[src/rtl/fsm_share_pkg.sv]
// Shared types for the two-requester sequence-detector controller.
package fsm_share_pkg;

  typedef enum logic [1:0] {
    IDLE  = 2'd0,
    DRIVE = 2'd1,
    GAP   = 2'd2,
    RESP  = 2'd3
  } state_e;

  typedef logic [1:0] sym_t;

  localparam sym_t SYM_IDLE = 2'b00;

endpackage

[src/rtl/rr_arb2.sv]
// Two-input round-robin arbiter; the registered pointer remembers the last winner.
module rr_arb2 (
  input  logic       clk,
  input  logic       rst,
  input  logic [1:0] req,
  input  logic       advance,
  output logic [1:0] win
);

  logic last_q;

  // Reset to "last was 1" so requester 0 takes the first tie.
  always_ff @(posedge clk or posedge rst) begin
    if (rst) begin
      last_q <= 1'b1;
    end else if (advance && (|win)) begin
      last_q <= win[1];
    end
  end

  always_comb begin
    win = req;
    if (req == 2'b11) begin
      win = last_q ? 2'b01 : 2'b10;
    end
  end

endmodule

[src/rtl/fsm_share_ctrl.sv]
// Shares one X/Y-in, Z-out detector FSM between two requesters: grant, drive the
// symbol, idle for a gap, then report whether Z was seen during the window.
module fsm_share_ctrl
  import fsm_share_pkg::*;
#(
  parameter int DRIVE_CYC = 1,
  parameter int GAP_CYC   = 2,
  parameter int CNT_W     = 8
) (
  input  logic             CLK,
  input  logic             RST,
  input  logic             REQ0,
  input  logic [1:0]       SYM0,
  input  logic             REQ1,
  input  logic [1:0]       SYM1,
  output logic             GNT0,
  output logic             GNT1,
  output logic             DONE0,
  output logic             DONE1,
  output logic             HIT,
  output logic             FSM_X,
  output logic             FSM_Y,
  input  logic             FSM_Z,
  output logic             BUSY,
  output logic [CNT_W-1:0] HIT_CNT
);

  localparam int MAX_CYC = (DRIVE_CYC > GAP_CYC) ? DRIVE_CYC : GAP_CYC;
  localparam int CW      = (MAX_CYC < 2) ? 1 : $clog2(MAX_CYC);
  localparam logic [CW-1:0] DRIVE_LAST = CW'(DRIVE_CYC - 1);
  localparam logic [CW-1:0] GAP_LAST   = CW'((GAP_CYC > 0) ? (GAP_CYC - 1) : 0);

  state_e           state_q, state_d;
  logic [CW-1:0]    cnt_q, cnt_d;
  sym_t             sym_q, sym_d;
  sym_t             drv_q, drv_d;
  logic             idx_q, idx_d;
  logic             hit_q, hit_d;
  logic             resp_hit_q, resp_hit_d;
  logic             busy_q, busy_d;
  logic [1:0]       gnt_q, gnt_d;
  logic [1:0]       done_q, done_d;
  logic [CNT_W-1:0] hit_cnt_q, hit_cnt_d;
  logic [1:0]       win;
  logic             advance;

  assign advance = (state_q == IDLE) && (REQ0 || REQ1);

  rr_arb2 u_arb (
    .clk     (CLK),
    .rst     (RST),
    .req     ({REQ1, REQ0}),
    .advance (advance),
    .win     (win)
  );

  always_comb begin
    state_d    = state_q;
    cnt_d      = cnt_q;
    sym_d      = sym_q;
    idx_d      = idx_q;
    hit_d      = hit_q;
    hit_cnt_d  = hit_cnt_q;
    drv_d      = SYM_IDLE;
    gnt_d      = 2'b00;
    done_d     = 2'b00;
    resp_hit_d = 1'b0;
    case (state_q)
      IDLE: begin
        if (advance) begin
          state_d = DRIVE;
          cnt_d   = '0;
          idx_d   = win[1];
          sym_d   = win[1] ? SYM1 : SYM0;
          drv_d   = sym_d;
          hit_d   = 1'b0;
          gnt_d   = win;
        end
      end
      DRIVE: begin
        hit_d = hit_q | FSM_Z;
        if (cnt_q == DRIVE_LAST) begin
          cnt_d = '0;
          if (GAP_CYC == 0) begin
            state_d    = RESP;
            done_d     = idx_q ? 2'b10 : 2'b01;
            resp_hit_d = hit_d;
          end else begin
            state_d = GAP;
          end
        end else begin
          cnt_d = cnt_q + CW'(1);
          drv_d = sym_q;
        end
      end
      GAP: begin
        hit_d = hit_q | FSM_Z;
        if (cnt_q == GAP_LAST) begin
          cnt_d      = '0;
          state_d    = RESP;
          done_d     = idx_q ? 2'b10 : 2'b01;
          resp_hit_d = hit_d;
        end else begin
          cnt_d = cnt_q + CW'(1);
        end
      end
      RESP: begin
        state_d = IDLE;
        if (resp_hit_q && !(&hit_cnt_q)) begin
          hit_cnt_d = hit_cnt_q + CNT_W'(1);
        end
      end
      default: state_d = IDLE;
    endcase
    busy_d = (state_d != IDLE);
  end

  always_ff @(posedge CLK or posedge RST) begin
    if (RST) begin
      state_q    <= IDLE;
      cnt_q      <= '0;
      sym_q      <= SYM_IDLE;
      drv_q      <= SYM_IDLE;
      idx_q      <= 1'b0;
      hit_q      <= 1'b0;
      resp_hit_q <= 1'b0;
      busy_q     <= 1'b0;
      gnt_q      <= 2'b00;
      done_q     <= 2'b00;
      hit_cnt_q  <= '0;
    end else begin
      state_q    <= state_d;
      cnt_q      <= cnt_d;
      sym_q      <= sym_d;
      drv_q      <= drv_d;
      idx_q      <= idx_d;
      hit_q      <= hit_d;
      resp_hit_q <= resp_hit_d;
      busy_q     <= busy_d;
      gnt_q      <= gnt_d;
      done_q     <= done_d;
      hit_cnt_q  <= hit_cnt_d;
    end
  end

  assign GNT0    = gnt_q[0];
  assign GNT1    = gnt_q[1];
  assign DONE0   = done_q[0];
  assign DONE1   = done_q[1];
  assign HIT     = resp_hit_q;
  assign FSM_X   = drv_q[1];
  assign FSM_Y   = drv_q[0];
  assign BUSY    = busy_q;
  assign HIT_CNT = hit_cnt_q;

endmodule

[config.mk]
export PLATFORM = asap7
export DESIGN_NAME = fsm_share_ctrl
export DESIGN_NICKNAME = d
export VERILOG_FILES = /design/src/rtl/fsm_share_pkg.sv /design/src/rtl/rr_arb2.sv /design/src/rtl/fsm_share_ctrl.sv
export SDC_FILE = /design/constraint.sdc
export NUM_CORES = 1
export LEC_CHECK = 0
export BUFFER_PORTS_ARGS = -buffer_cell BUFx2_ASAP7_75t_R
export CAP_MARGIN = 0
export CORE_UTILIZATION = 50
export CORNER = BC
export DETAILED_ROUTE_END_ITERATION = 8
export PLACE_DENSITY = 0.83
export REMOVE_ABC_BUFFERS = 1
export SKIP_LAST_GASP = 1
export SLEW_MARGIN = 10
export SYNTH_ARGS = -nofsm -noshare
export SYNTH_HDL_FRONTEND = slang
export SYNTH_SLANG_ARGS = --single-unit
[constraint.sdc]
# times in ps, capacitances in fF
create_clock -name CLK -period 270 [get_ports CLK]
set_clock_uncertainty 10 [all_clocks]
set_input_delay 27 -clock CLK [delete_from_list [all_inputs] [get_ports CLK]]
set_output_delay 27 -clock CLK [all_outputs]
set_load 1 [all_outputs]
Yosys cells after proc, flatten, opt, wreduce, memory -nomap -nowiden. Index checks and enable logic that the tools add are counted.

Register bits: 24. Bits in latches: 0. Bits in writable memories: 0. ROM bits: 0. Word-level logic and storage cells: 58. Memories: 0.

Add/subtract/negate cells: 2. Multipliers: 0. Divide/modulo/power cells: 0. Magnitude comparators: 0. Equality and inequality tests: 5. Shift-type cells: 0. Mux-type cells: 22. Bitwise logic cells: 1. Reduce and logical (&&, ||, !) cells: 16.

Operator list (number): two-way mux 2 bit (13); adder 8 x 1 -> 8 bit, second input constant (1); case mux 2 bit (4 select lines) (1); AND reduction 2 bit (4); AND reduction 8 bit (1); == test 2 bit, second input constant (3); two-way mux 1 bit (5); case mux 2 bit (2 select lines) (1); nonzero test 2 bit (2); OR reduction 2 bit (2); logical AND 1 bit (3); case mux 1 bit (3 select lines) (1); nonzero test 3 bit (1); == test 2 x 1 -> 1 bit, second input constant (1); zero test 2 bit (1); inequality test 2 x 1 -> 1 bit, second input constant (1); case mux 1 bit (2 select lines) (1); adder 1 bit, second input constant (1); zero test 1 bit (1); logical OR 1 bit (1); bitwise OR 1 bit (1).

Depth between registers and ports, before layout. Gate-level depths: netlist of the first run.

Word-level depth: 5. Gate-level depth with buffers: 5.

Modules after synthesis. A second synthesis of the first run with hierarchy kept.

Cell total of the unflattened synthesis: 120. Area total of the unflattened synthesis: 17.963 um2.

Modules (own cells, without submodules): fsm_share_ctrl (times used 1, cells each 111, area an instance 16.942 um2, sequential area each 8.719 um2); rr_arb2 (times used 1, cells each 9, area an instance 1.021 um2, sequential area each 0.379 um2).

Least setup slack after synthesis of the first run. OpenSTA, ideal clock, no wires.

Path type: register to register. Start point: register hit_cnt_q[0] (netlist: HIT_CNT[0]). End point: register hit_cnt_q[6] (netlist: HIT_CNT[6]). Arrival time: 161.3 ps. Data required time: 255.0 ps. Setup slack: 93.8 ps. Cell stages (with the launch flop): 5. Clock period less this slack: 176.2 ps. Cell sequence: DFFASRHQNx1 OR4x1 OR4x1 OR3x1 AND2x2.

Cells in the longest elaborated chain, start to end: 4. Elaborated cells on any way between the ends: 5. Those cells by class: add/sub: 1; reduce/logical: 4.

Ends and longest elaborated chain: from (decl) (line fsm_share_ctrl.sv:43) `logic [CNT_W-1:0] hit_cnt_q, hit_cnt_d;`; from (signal assigned) (line fsm_share_ctrl.sv:142) `hit_cnt_q <= hit_cnt_d;`; parallel branches: the longest is 4 deep, another holds adder 8 x 1 -> 8 bit.

Parallel ways; which one is timed is not known. A chain may end at the register's enable or synchronous reset.

Worst setup path after layout of the first run.
Start point: register state_q[1]. End point: register hit_cnt_q[5] (netlist: HIT_CNT[5]).

Cells in the longest elaborated chain, start to end: 2.

Ends and longest elaborated chain: from (decl) (line fsm_share_ctrl.sv:33) `state_e state_q, state_d;`; from (signal assigned) (line fsm_share_ctrl.sv:132) `state_q <= state_d;`; == test 2 bit (line fsm_share_ctrl.sv:68) `case (state_q)`; AND reduction 2 bit (no line).

Every way passes these cells.

==> summary.md, run 1 <==
In this run the register-to-register setup slack is 72 ps. The destination of the critical timing path is HIT_CNT[5]. The worst hold path cell count came out at 3.

In this run the worst setup path begins at state_q[1]. No sink is reached through more buffers than the 2 on the longest clock path. The combinational family with the most area after synthesis was compound AO/OA/AOI/OAI gates. After detailed routing, the number of vias per cell comes to 5.52. Setup repair after global routing left no endpoint under its margin. The post-synthesis register bit count was 24; the largest net degree at the start of global routing was 25.

Of the total power, registers draw 48.8%. The number of max-slew violations in the final report is 0. The run gives 0 as the final-report setup violation count. After synthesis, the most frequently instantiated cells are 30 x INVx1_ASAP7_75t_R, 24 x DFFASRHQNx1_ASAP7_75t_R, 7 x OA21x2_ASAP7_75t_R. By area the synthesized netlist is led by DFFASRHQNx1_ASAP7_75t_R 55%, INVx1_ASAP7_75t_R 7.9%, OA21x2_ASAP7_75t_R 4.3%, OAI21x1_ASAP7_75t_R 3.5%, OR4x1_ASAP7_75t_R 3.1%.

Number of antenna cells inserted: 0. Along the worst path, the maximum fanout reaches 9. The maximum resistive drop on vdd is 9720 uV, and the critical path data arrival time is 212 ps. The tools report the launch point of the worst reg-to-reg path as state_q[1].

The post-route netlist has 28.8% of its cells at a drive strength greater than 1. The number of global-route vias before repair came out at 1136. The critical path goes through OR3x2, OR2x2, OR4x1, XNOR2x1.

The logs give 51.1% for the starting density of the core and 60.2 sq um for the overall die area. TritonCTS built the clock tree. Summing the areas of all and, or, nand and nor instances in the mapped netlist gives 15.3% of the synthesized area. Cell with the most instances after synthesis: INVx1_ASAP7_75t_R. The detail route stage leaves a number of antenna-violating nets equal to 0. The fraction of power spent switching nets is 37.2%. The site row count came out at 21. The number of H-tree branching levels came out at 1.

Dividing the final minimum period by the clock period gives 73.3%. For the number of hold buffers added after cts, the log shows 1. The first-pass iteration count of the detailed router is 1. The internal portion of the total power is 0.259 mW. Summed over its instances, the top area cell type makes up 54.9% of the synthesized netlist area.

The critical path is of the register to register type. The terminus of the critical flop-to-flop path was HIT_CNT[5]. Global routing consumed, over all layers together, 5.88% of the routing resources.

Dividing the detail-routed wire length by the instance count gives 1.32 microns. The most used flip-flop cell after synthesis is DFFASRHQNx1_ASAP7_75t_R. The tools report the kind of start point of the critical path as a register.

Slew at the pin closest to its max-slew limit: 149 ps. For the fraction of power consumed by the clock network, the log shows 14.3%. The clock input transition at the sequential cells of the worst setup and hold paths is 30 ps. The largest stage delay on the critical path was 68 ps; the shortest period the worst path allows was 198 ps. At the worst endpoint, the required time is 284 ps. The worst register-to-register path has a depth of 4. In this run the power spent charging and discharging nets is 0.154 mW. The adder and majority cell fraction of the synthesized area is 0%, and the unique cell type count in the Yosys netlist is 26.

The run gives 0 as the violation count after the first detailed-route iteration. For the I/O pin count, the log shows 25. The flow ran to the end, and the final reports show no timing, DRC or antenna violations.

Averaged over all synthesized cells, the footprint is 0.145 sq um. For this run, the post-layout net count is 173. Compound-gate portion of the synthesized area: 16.6%. Final count of hold timing violations: 0. The count of buffers added on input and output ports is 24. The clock insertion delay at the later pin of the skew report came out at 37 ps. The number of setup buffers added after CTS is 0.

The slowest stage of the critical path is the DFFASRHQNx1_ASAP7_75t_R cell. The CTS buffer count is 3, and the max-slew headroom at the worst pin is 53.3%. Post-synthesis to final-layout area growth: 24.2%.

In this run the static leakage power is 8.63 nW. Area inside the core boundary: 32.5 sq um. The routed layout has 1132 vias. STA classifies the critical path endpoint as a register.

The power per cell area was 20100 mW/mm^2. The synthesized netlist devotes 2.99% of its cell area to XOR and XNOR gates. After synthesis, flip-flops and latches occupy 54.9% of the total area. The number of instances in the synthesized netlist is 114, and the part of the total power dissipated in combinational logic is 36.8%.

The first global-routing pass estimated 459 microns of wire. For the total wire length, the log shows 270 microns. In this run the worst hold path is classified as input port to register. After detailed routing, the number of remaining DRC violations is 0. The share of synthesized registers carrying an async set or reset was 100%; the synthesis warning total was 1. The number of maximum-capacitance violations was 0; the post-route cell area was 20.6 sq um. The die height was 7.76 microns. After global routing the overflow that remains totals 0.

Timing would allow up to 5050 MHz. Detailed placement finished with a half-perimeter wire length of 218 microns. The aggregate negative setup slack was 0 ps; the floorplan die width was 7.76 microns. The post-synthesis cell type with the largest combined area was DFFASRHQNx1_ASAP7_75t_R.

Number of clock sinks: 24. The cell area after technology mapping came out at 16.6 sq um. The root buffer cell chosen for the clock tree is BUFx2_ASAP7_75t_R. At the end of routability-driven placement, the weighted congestion stood at 0.490. The run gives 0 as the total of cells resized after clock tree synthesis. The run gives 20.2 sq um as the total cell area at the placement stage.
## worst min-delay path by stage
stage	start	end	slack, ps
2_1_floorplan	FSM_Z	HIT	21
3_3_place_gp	HIT_CNT[7]	HIT_CNT[7]	30
3_5_place_dp	HIT_CNT[7]	HIT_CNT[7]	30
4_1_cts	REQ1	gnt_q[1]	3
5_1_grt	REQ0	cnt_q	3
6_report	REQ0	cnt_q	3
## placed cells by master (no fill, tap or decap), drive strengths merged
cell type	instances
AO22	2
TIEHI	24
BUF	28
XOR2	1
OA21	7
OAI22	1
AND2	5
AND3	3
AOI22	1
OR4	5
AO21	5
NOR2	4
XNOR2	2
NAND2	4
AO32	1
AOI21	1
OA211	2
OR3	6
OR2	1
DFFASRHQN	24
INV	31
OAI21	5
## per-layer routing
layer | track usage (%) | wire [microns] | vias up
M1 | - | - | 431
M2 | 10.7 | 88 | 630
M3 | 13.5 | 148 | 54
M4 | 2.45 | 22 | 17
M5 | 1.89 | 10 | 0
M6 | 0 | 0 | 0
M7 | 0 | 0 | -
## power by group through the flow
stage                     logic (mW)  registers [mW]  clock network (mW)
after detailed placement       0.151           0.205                   0
after global placement         0.148           0.203                   0
final                          0.152           0.202              0.0592
after global routing           0.159           0.204              0.0633
after CTS                      0.152           0.202              0.0597
after floorplan                0.119           0.200                   0
## worst max-delay path: cells and delay by family (launching register included)
family                    cells  cell delay, ps
xor gates and xnor gates      1              11
DFF                           1              68
and+or+nand+nor               3              95
## final cells by class
type	count	area (sq um)
Fill cell	185	11.9
Sequential cell	24	9.10
Multi-Input combinational cell	56	5.79
Timing Repair Buffer	25	1.82
Inverter	30	1.31
Tap cell	42	1.22
Tie cell	24	1.05
Clock buffer	3	0.219
Clock inverter	1	0.0729
## per-stage QoR
stage | power, mW | setup slack (ps) | util, % | hold WS, ps | cells
after global routing | 0.426 | 69.0 | 63.4 | 3.16 | 205
final | 0.413 | 72.0 | 63.4 | 2.85 | 205
after CTS | 0.414 | 73.3 | 63.4 | 3.17 | 205
after global placement | 0.351 | 81.9 | 62.3 | 30.1 | 200
after floorplan | 0.319 | 85.2 | - | 21.4 | 134
after detailed placement | 0.356 | 78.7 | 62.3 | 30.5 | 200
## registers in the layout (all words and copies together), names as in the netlist, 2 cells and up
register and cells:
sym_q 2, state_q 2, done_q 2, HIT_CNT 8, gnt_q 2, drv_q 2
## cell families after synthesis
group	after synthesis
AO/OA/AOI/OAI	25
XOR/XNOR	3
flip-flops	24
other	1
AND/OR/NAND/NOR	28
buffers and inverters	33
Note: power is estimated with default switching activity, not from simulation.
==> inputs of run 2 (changes only) <==
Clock period 270 ps to 198 ps, I/O delays scaled along.
==> run 2 against run 1 <==
Compared with the run above:
- via count shrank 1.4%
- design area increased by 5.0%
- largest power group unchanged
- global-route usage rose by 0.063 points
- flip-flop and latch count is the same
- combinational power up 62%
- die area stayed put
- wire length is 4.8% lower
==> summary.md, run 2 (synthesis gave the netlist of run 1 again) <==
The run finished with clean final reports. The type of the most critical hold path was input port to register. The fraction of power consumed by the clock network came out at 13.9% (-0.4 points). The worst hold path cell count is 5 (+2), and the sequential power share is 43.6% (-5.2 points). The wire length per cell came out at 1.18 microns (-10%).

The startpoint identified for the worst hold timing path is FSM_Z. The area inside the core boundary is 32.5 sq um (unchanged), and the clock insertion delay at the later pin of the skew report is 37 ps (about the same). Power per cell area: 26800 mW/mm^2 (+34%). The startpoint identified for the worst register-to-register timing path is HIT_CNT[1]. The flip-flop count of the largest register, all copies and words added was 8 (unchanged); the number of clock sinks was 24 (unchanged).

The tools report the register-to-register setup slack as 17 ps (-55 ps). The routed length on M4 is 26 microns (+18%), and the total wire length is 257 microns (-4.8%). Compared with the post-synthesis result, the final layout area differs by 30.3%.

The maximum resistive drop on vdd was 12900 uV (+32%); the number of antenna cells inserted was 0 (unchanged). TritonCTS built the clock tree. For the number of maximum-capacitance violations, the log shows 0 (unchanged). The remaining global-route overflow is 0 (unchanged), and the reported net switching power is 0.209 mW (+36%).

The fraction of power spent switching nets is 36.1% (-1.1 points). STA classifies the critical path startpoint as a register. Clock tree root buffer cell: BUFx2_ASAP7_75t_R.

The largest stage delay on the critical path works out to 58 ps (-10 ps). The number of nets with antenna violations after routing was 0 (unchanged). CTS buffer count: 3 (unchanged). Total cell area at the placement stage: 20.7 sq um (+2.2%). Signal routing reaches up to M5. The logs give 42.5% (+5.7 points) for the part of the total power dissipated in combinational logic and 3 (+2) for the first-pass iteration count of the detailed router. The tools report the total of cells resized after clock tree synthesis as 0 (unchanged). The signal on the critical path passes through OR4x1, OR4x1, OR3x1, AND2x2. The cell count of the worst reg-to-reg path was 4 (unchanged); the detailed placement HPWL was 210 microns (-3.8%). The number of max-slew violations in the final report came out at 0 (unchanged).

The tools report the final weighted congestion of routability-driven global placement as 0.505 (+3.0%). The routed length on M3 came out at 132 microns (-11%). Slew at the pin closest to its max-slew limit: 71.9 ps (-77.5 ps).

The worst setup path is captured at a register. The count of port buffers added during placement is 24 (unchanged), and the die height is 7.76 microns (unchanged). For the static leakage, the log shows 9.50 nW (+10%). The path with the worst hold slack has its endpoint at hit_q. The final hold slack came out at 5.13 ps (+2.27 ps). The critical path data arrival time is 206 ps (-6 ps), and the clock input transition at the sequential cells of the worst setup and hold paths is 30 ps (about the same).

The logs give 66.6% (+3.1 points) for the utilization after layout and 1104 (-2.8%) for the number of global-route vias before repair. By startpoint and endpoint, the worst setup path is classified as register to register. The average vias per placed instance is 5.12 (-7.3%). The slowest stage of the critical path is the DFFASRHQNx1_ASAP7_75t_R cell.

The I/O pin count is 25 (unchanged), and the aggregate negative setup slack is 0 ps (unchanged). The tools report the clock tree buffer depth as 2 (unchanged). The logs give 218 (+6.3%) for the final instance count without filler cells and 0 (unchanged) for the final count of hold timing violations. The post-place setup slack came out at 21.8 ps (-56.8 ps). The fraction of final layout cells with drive strength greater than 1 was 34.1% (+5.3 points); the sum of internal, switching and leakage power was 0.579 mW (+40%).

The shortest period the worst path allows was 181 ps (-17.4 ps). Vias after detailed routing: 1116 (-1.4%). Terminus of the critical flop-to-flop path: HIT_CNT[6]. The logs give 0 (unchanged) for the post-detailed-route DRC marker count and 205 (+2.5%) for the cell count after placement. Top fanout value on the critical path: 5 (-4). The most numerous cell on the critical path was OR4x1_ASAP7_75t_R.

The final-report setup violation count was 0 (unchanged); the minimum setup slack in the final design was 17.4 ps (-54.6 ps). The tools report the required time at the endpoint of the critical path as 223 ps (-61 ps). Setup repair after global routing left no endpoint under its margin. The overall die area is 60.2 sq um (unchanged), and the post-route cell area is 21.6 sq um (+5.0%). The number of filler cells placed in the layout was 177 (-4.3%). The share of the clock period used by the worst path was 91.2% (+18 points). The highest clock rate came out at 5540 MHz (+9.6%). The max-slew headroom at the worst pin is 77.5% (+24 points). For the overall routing resource usage, the log shows 5.94% (+0.063 points).

Leaving out fill and tap cells, the most frequent cell in the layout is BUFx2_ASAP7_75t_R. The site row count was 21 (unchanged); the internal portion of total power was 0.370 mW (+43%). In the layout the commonest cells are 36 x BUFx2_ASAP7_75t_R, 30 x INVx1_ASAP7_75t_R, 24 x DFFASRHQNx1_ASAP7_75t_R, 24 x TIEHIx1_ASAP7_75t_R, 7 x OA21x2_ASAP7_75t_R. The start point of the critical path was HIT_CNT[1].

The floorplan die width is 7.76 microns (unchanged). The number of H-tree branching levels was 1 (unchanged). For the wire length on M2, the log shows 86 microns (-2.3%). The largest net degree at the start of global routing is 15 (-40%).

The logs give 463 microns (+0.87%) for the global-route wire length before repair and 186 (+7.5%) for the number of nets in the final layout. The logs give 51.1% (unchanged) for the starting density of the core and 24 (+24) for the violation count after the first detailed-route iteration.
==> run 2: routing by layer <==
metal,vias to the layer above,GRT usage [%]
M5,0,2.11
M7,-,0
M3,54,12.6
M4,16,2.03
M2,589,12.4
M1,457,-
M6,0,0
==> run 2: worst max path at each step <==
| stage | cells after the start | endpoint | slack [ps] |
|---|---|---|---|
| finish | 4 | HIT_CNT[6] | 17 |
| global route | 4 | HIT_CNT[6] | 13 |
| CTS | 4 | HIT_CNT[6] | 18 |
| detailed placement | 4 | HIT_CNT[6] | 22 |
| global placement | 4 | HIT_CNT[6] | 23 |
| floorplan | 4 | HIT_CNT[5] | 13 |
==> run 2: final cells by class <==
| class | count | area [sq um] | share of cell area, % |
|---|---|---|---|
| Clock inverter | 1 | 0.0729 | 0.337 |
| Clock buffer | 3 | 0.219 | 1.01 |
| Tap cell | 42 | 1.22 | 5.67 |
| Tie cell | 24 | 1.05 | 4.86 |
| Multi-Input combinational cell | 56 | 5.79 | 26.8 |
| Sequential cell | 24 | 9.10 | 42.1 |
| Timing Repair Buffer | 38 | 2.84 | 13.2 |
| Inverter | 30 | 1.31 | 6.07 |
==> run 2: critical path, delay by kind of cell (launching register included) <==
family | cells | cell delay [ps]
flip-flops | 1 | 58
AND/OR/NAND/NOR | 4 | 111
==> run 2: timing repair <==
action                                 in CTS  in global routing
endpoints found under the hold margin      17                  0
setup buffers                               0                  0
hold buffers                                9                  0
==> run 2: power groups by stage <==
stage          registers, mW  logic, mW  clock network [mW]
2_1_floorplan          0.273      0.162                   0
3_3_place_gp           0.257      0.237                   0
3_5_place_dp           0.258      0.241                   0
4_1_cts                0.253      0.247              0.0820
5_1_grt                0.255      0.259              0.0872
6_report               0.253      0.246              0.0804
==> inputs of run 3 (changes only) <==
Settings changed: BUFFER_PORTS_ARGS -buffer_cell BUFx2_ASAP7_75t_R to -buffer_cell BUFx4_ASAP7_75t_R.
==> run 3 against run 2 <==
Compared with the run above:
- via count decreased by 0.99%
- count of clock-buffer cells in the layout unchanged
- sequential share of layout area shrank 0.78 points
- first-iteration DRC count increased by 96%
- maximum frequency is 0.35% lower
- critical path type unchanged
- highest routed layer unchanged
==> summary.md, run 3 (synthesis gave the netlist of run 1 again) <==
The run gives 0.476 (-5.7%) as the final weighted congestion of routability-driven global placement. The logs give 222 ps (about the same) for the required time at the endpoint of the critical path and 0 (unchanged) for the post-detailed-route DRC marker count. The most common cell after layout, fill and taps aside was INVx1_ASAP7_75t_R. The startpoint-to-endpoint class of the critical path is register to register.

The final count of hold timing violations is 0 (unchanged). The number of maximum-capacitance violations came out at 0 (unchanged). For the aggregate negative setup slack, the log shows 0 ps (unchanged). The tools report the post-route cell area as 22.0 sq um (+1.9%). The top fanout value on the critical path is 5 (unchanged).

The global-route wire length before repair is 421 microns (-9.1%). The area taken by flip-flops and latches was 9.10 sq um (unchanged); the overall routing resource usage was 5.61% (-0.34 points). The area inside the core boundary was 32.5 sq um (unchanged); the wire length per cell was 1.14 microns (-2.9%). From synthesis to final layout, the design area changed by 32.8%. Critical path data arrival time: 206 ps (about the same). The run finished with clean final reports. The power per cell area is 27000 mW/mm^2 (+0.62%). The average vias per placed instance is 5.16 (+0.87%). The tree is rooted in a BUFx2_ASAP7_75t_R. For the number of nets in the final layout, the log shows 182 (-2.2%).

The worst register-to-register path begins at HIT_CNT[1]. For the starting density of the core, the log shows 51.1% (unchanged). The register-to-register setup slack is 17 ps (about the same), and the number of nets with antenna violations after routing is 0 (unchanged). The max-slew headroom at the worst pin came out at 77.0% (-0.53 points).

The total of cells resized after clock tree synthesis is 0 (unchanged). The worst hold path belongs to the class input port to asynchronous set/reset pin. The tools report the largest net degree at the start of global routing as 15 (unchanged).

The floorplan die width is 7.76 microns (unchanged), and the clock tree buffer depth is 2 (unchanged). The logs give 5.79 sq um (unchanged) for the multi-input logic area and 3 (unchanged) for the CTS buffer count. The number of buffers inserted by post-CTS setup repair is 0 (unchanged), and the sum of internal, switching and leakage power is 0.594 mW (+2.5%). The static leakage is 10.2 nW (+7.1%), and the I/O pin count is 25 (unchanged). The flip-flop count of the largest register, all copies and words added is 8 (unchanged). The shortest period the worst path allows was 181 ps (+0.630 ps); the post-place setup slack was 21.3 ps (-0.560 ps).

The run gives 204 microns (-2.8%) as the detailed placement HPWL. The number of clock sinks was 24 (unchanged). The wire length on M2 came out at 81 microns (-5.8%). The count of port buffers added during placement was 24 (unchanged); the highest clock rate was 5520 MHz (-0.35%).

The run gives 1041 (-5.7%) as the number of global-route vias before repair. The number of H-tree branching levels was 1 (unchanged). The type of element capturing the critical path was a register. In this run the critical register-to-register path is captured at HIT_CNT[6].

The clock insertion delay at the later pin of the skew report came out at 36 ps (about the same). The total cell area at the placement stage was 21.4 sq um (+3.4%); the number of hold buffers added after cts was 5 (-4). The cell count of the worst reg-to-reg path came out at 4 (unchanged).

For the violation count after the first detailed-route iteration, the log shows 47 (+96%). The die height was 7.76 microns (unchanged); the number of max-slew violations in the final report was 0 (unchanged). The tools report the remaining global-route overflow as 0 (unchanged). The run gives 21 (unchanged) as the site row count. The number of antenna cells inserted is 0 (unchanged).

In the layout the commonest cells are 30 x INVx1_ASAP7_75t_R, 24 x DFFASRHQNx1_ASAP7_75t_R, 24 x TIEHIx1_ASAP7_75t_R, 24 x BUFx4_ASAP7_75t_R, 8 x BUFx2_ASAP7_75t_R. The clock input transition at the sequential cells of the worst setup and hold paths works out to 30 ps (about the same). The number of filler cells placed in the layout came out at 199 (+12%). TritonCTS built the clock tree. The routed length on M3 came out at 129 microns (-2.3%). Setup repair after global routing left no endpoint under its margin. The tools report the final-report setup violation count as 0 (unchanged).

The routed length on M4 was 26 microns (unchanged); the utilization after layout was 67.8% (+1.3 points). The slew at the pin closest to its max-slew limit is 73.6 ps (+1.71 ps). The run gives 13300 uV (+3.2%) as the maximum resistive drop on vdd.

The vias after detailed routing was 1105 (-0.99%); the share of the clock period used by the worst path was 91.5% (+0.32 points). The logs give 245 microns (-4.7%) for the total wire length and 3 (unchanged) for the first-pass iteration count of the detailed router. The fraction of final layout cells with drive strength greater than 1 works out to 32.6% (-1.5 points). STA classifies the critical path startpoint as a register. The overall die area was 60.2 sq um (unchanged); the minimum setup slack in the final design was 16.8 ps (-0.630 ps).
run 3: changes by cell type in the layout (fill, tap and decap cells not counted):
cell	before	now
BUFx4_ASAP7_75t_R	0	24
BUFx2_ASAP7_75t_R	36	8
run 3: critical path, stage by stage (launching register included):
cell and delay (ps):
DFFASRHQNx1_ASAP7_75t_R 58, OR4x1_ASAP7_75t_R 38, OR4x1_ASAP7_75t_R 36, OR3x1_ASAP7_75t_R 22, AND2x2_ASAP7_75t_R 15
run 3: worst max path at each step:
stage               start          to  slack [ps]
5_1_grt        HIT_CNT[1]  HIT_CNT[6]          14
4_1_cts        HIT_CNT[1]  HIT_CNT[6]          18
2_1_floorplan  state_q[1]  HIT_CNT[5]          13
6_report       HIT_CNT[1]  HIT_CNT[6]          17
3_3_place_gp   HIT_CNT[1]  HIT_CNT[6]          24
3_5_place_dp   HIT_CNT[1]  HIT_CNT[6]          21
run 3: through the flow:
step	hold WS, ps	instances
2_1_floorplan	14.2	134
3_3_place_gp	30.1	205
3_5_place_dp	30.1	205
4_1_cts	2.05	214
5_1_grt	1.64	214
6_report	1.29	214
run 3: power breakdown:
group | switching [mW] | internal [mW]
registers | 0.0346 | 0.219
clock network | 0.0552 | 0.0237
logic | 0.118 | 0.143
run 3: final cells by class:
class	count	area share, %
Sequential cell	24	41.3
Inverter	30	5.96
Multi-Input combinational cell	56	26.3
Tap cell	42	5.56
Clock inverter	1	0.331
Clock buffer	3	0.993
Tie cell	24	4.77
Timing Repair Buffer	34	14.8
run 3: metal layers:
layer / GRT usage (%) / part of all wire (%) / up-vias
M3: 11.8 / 53 / 66
M2: 11.2 / 33 / 575
M6: 0 / 0 / 0
M1: - / - / 449
M5: 2.33 / 3.3 / 0
M7: 0 / 0 / -
M4: 2.24 / 11 / 15
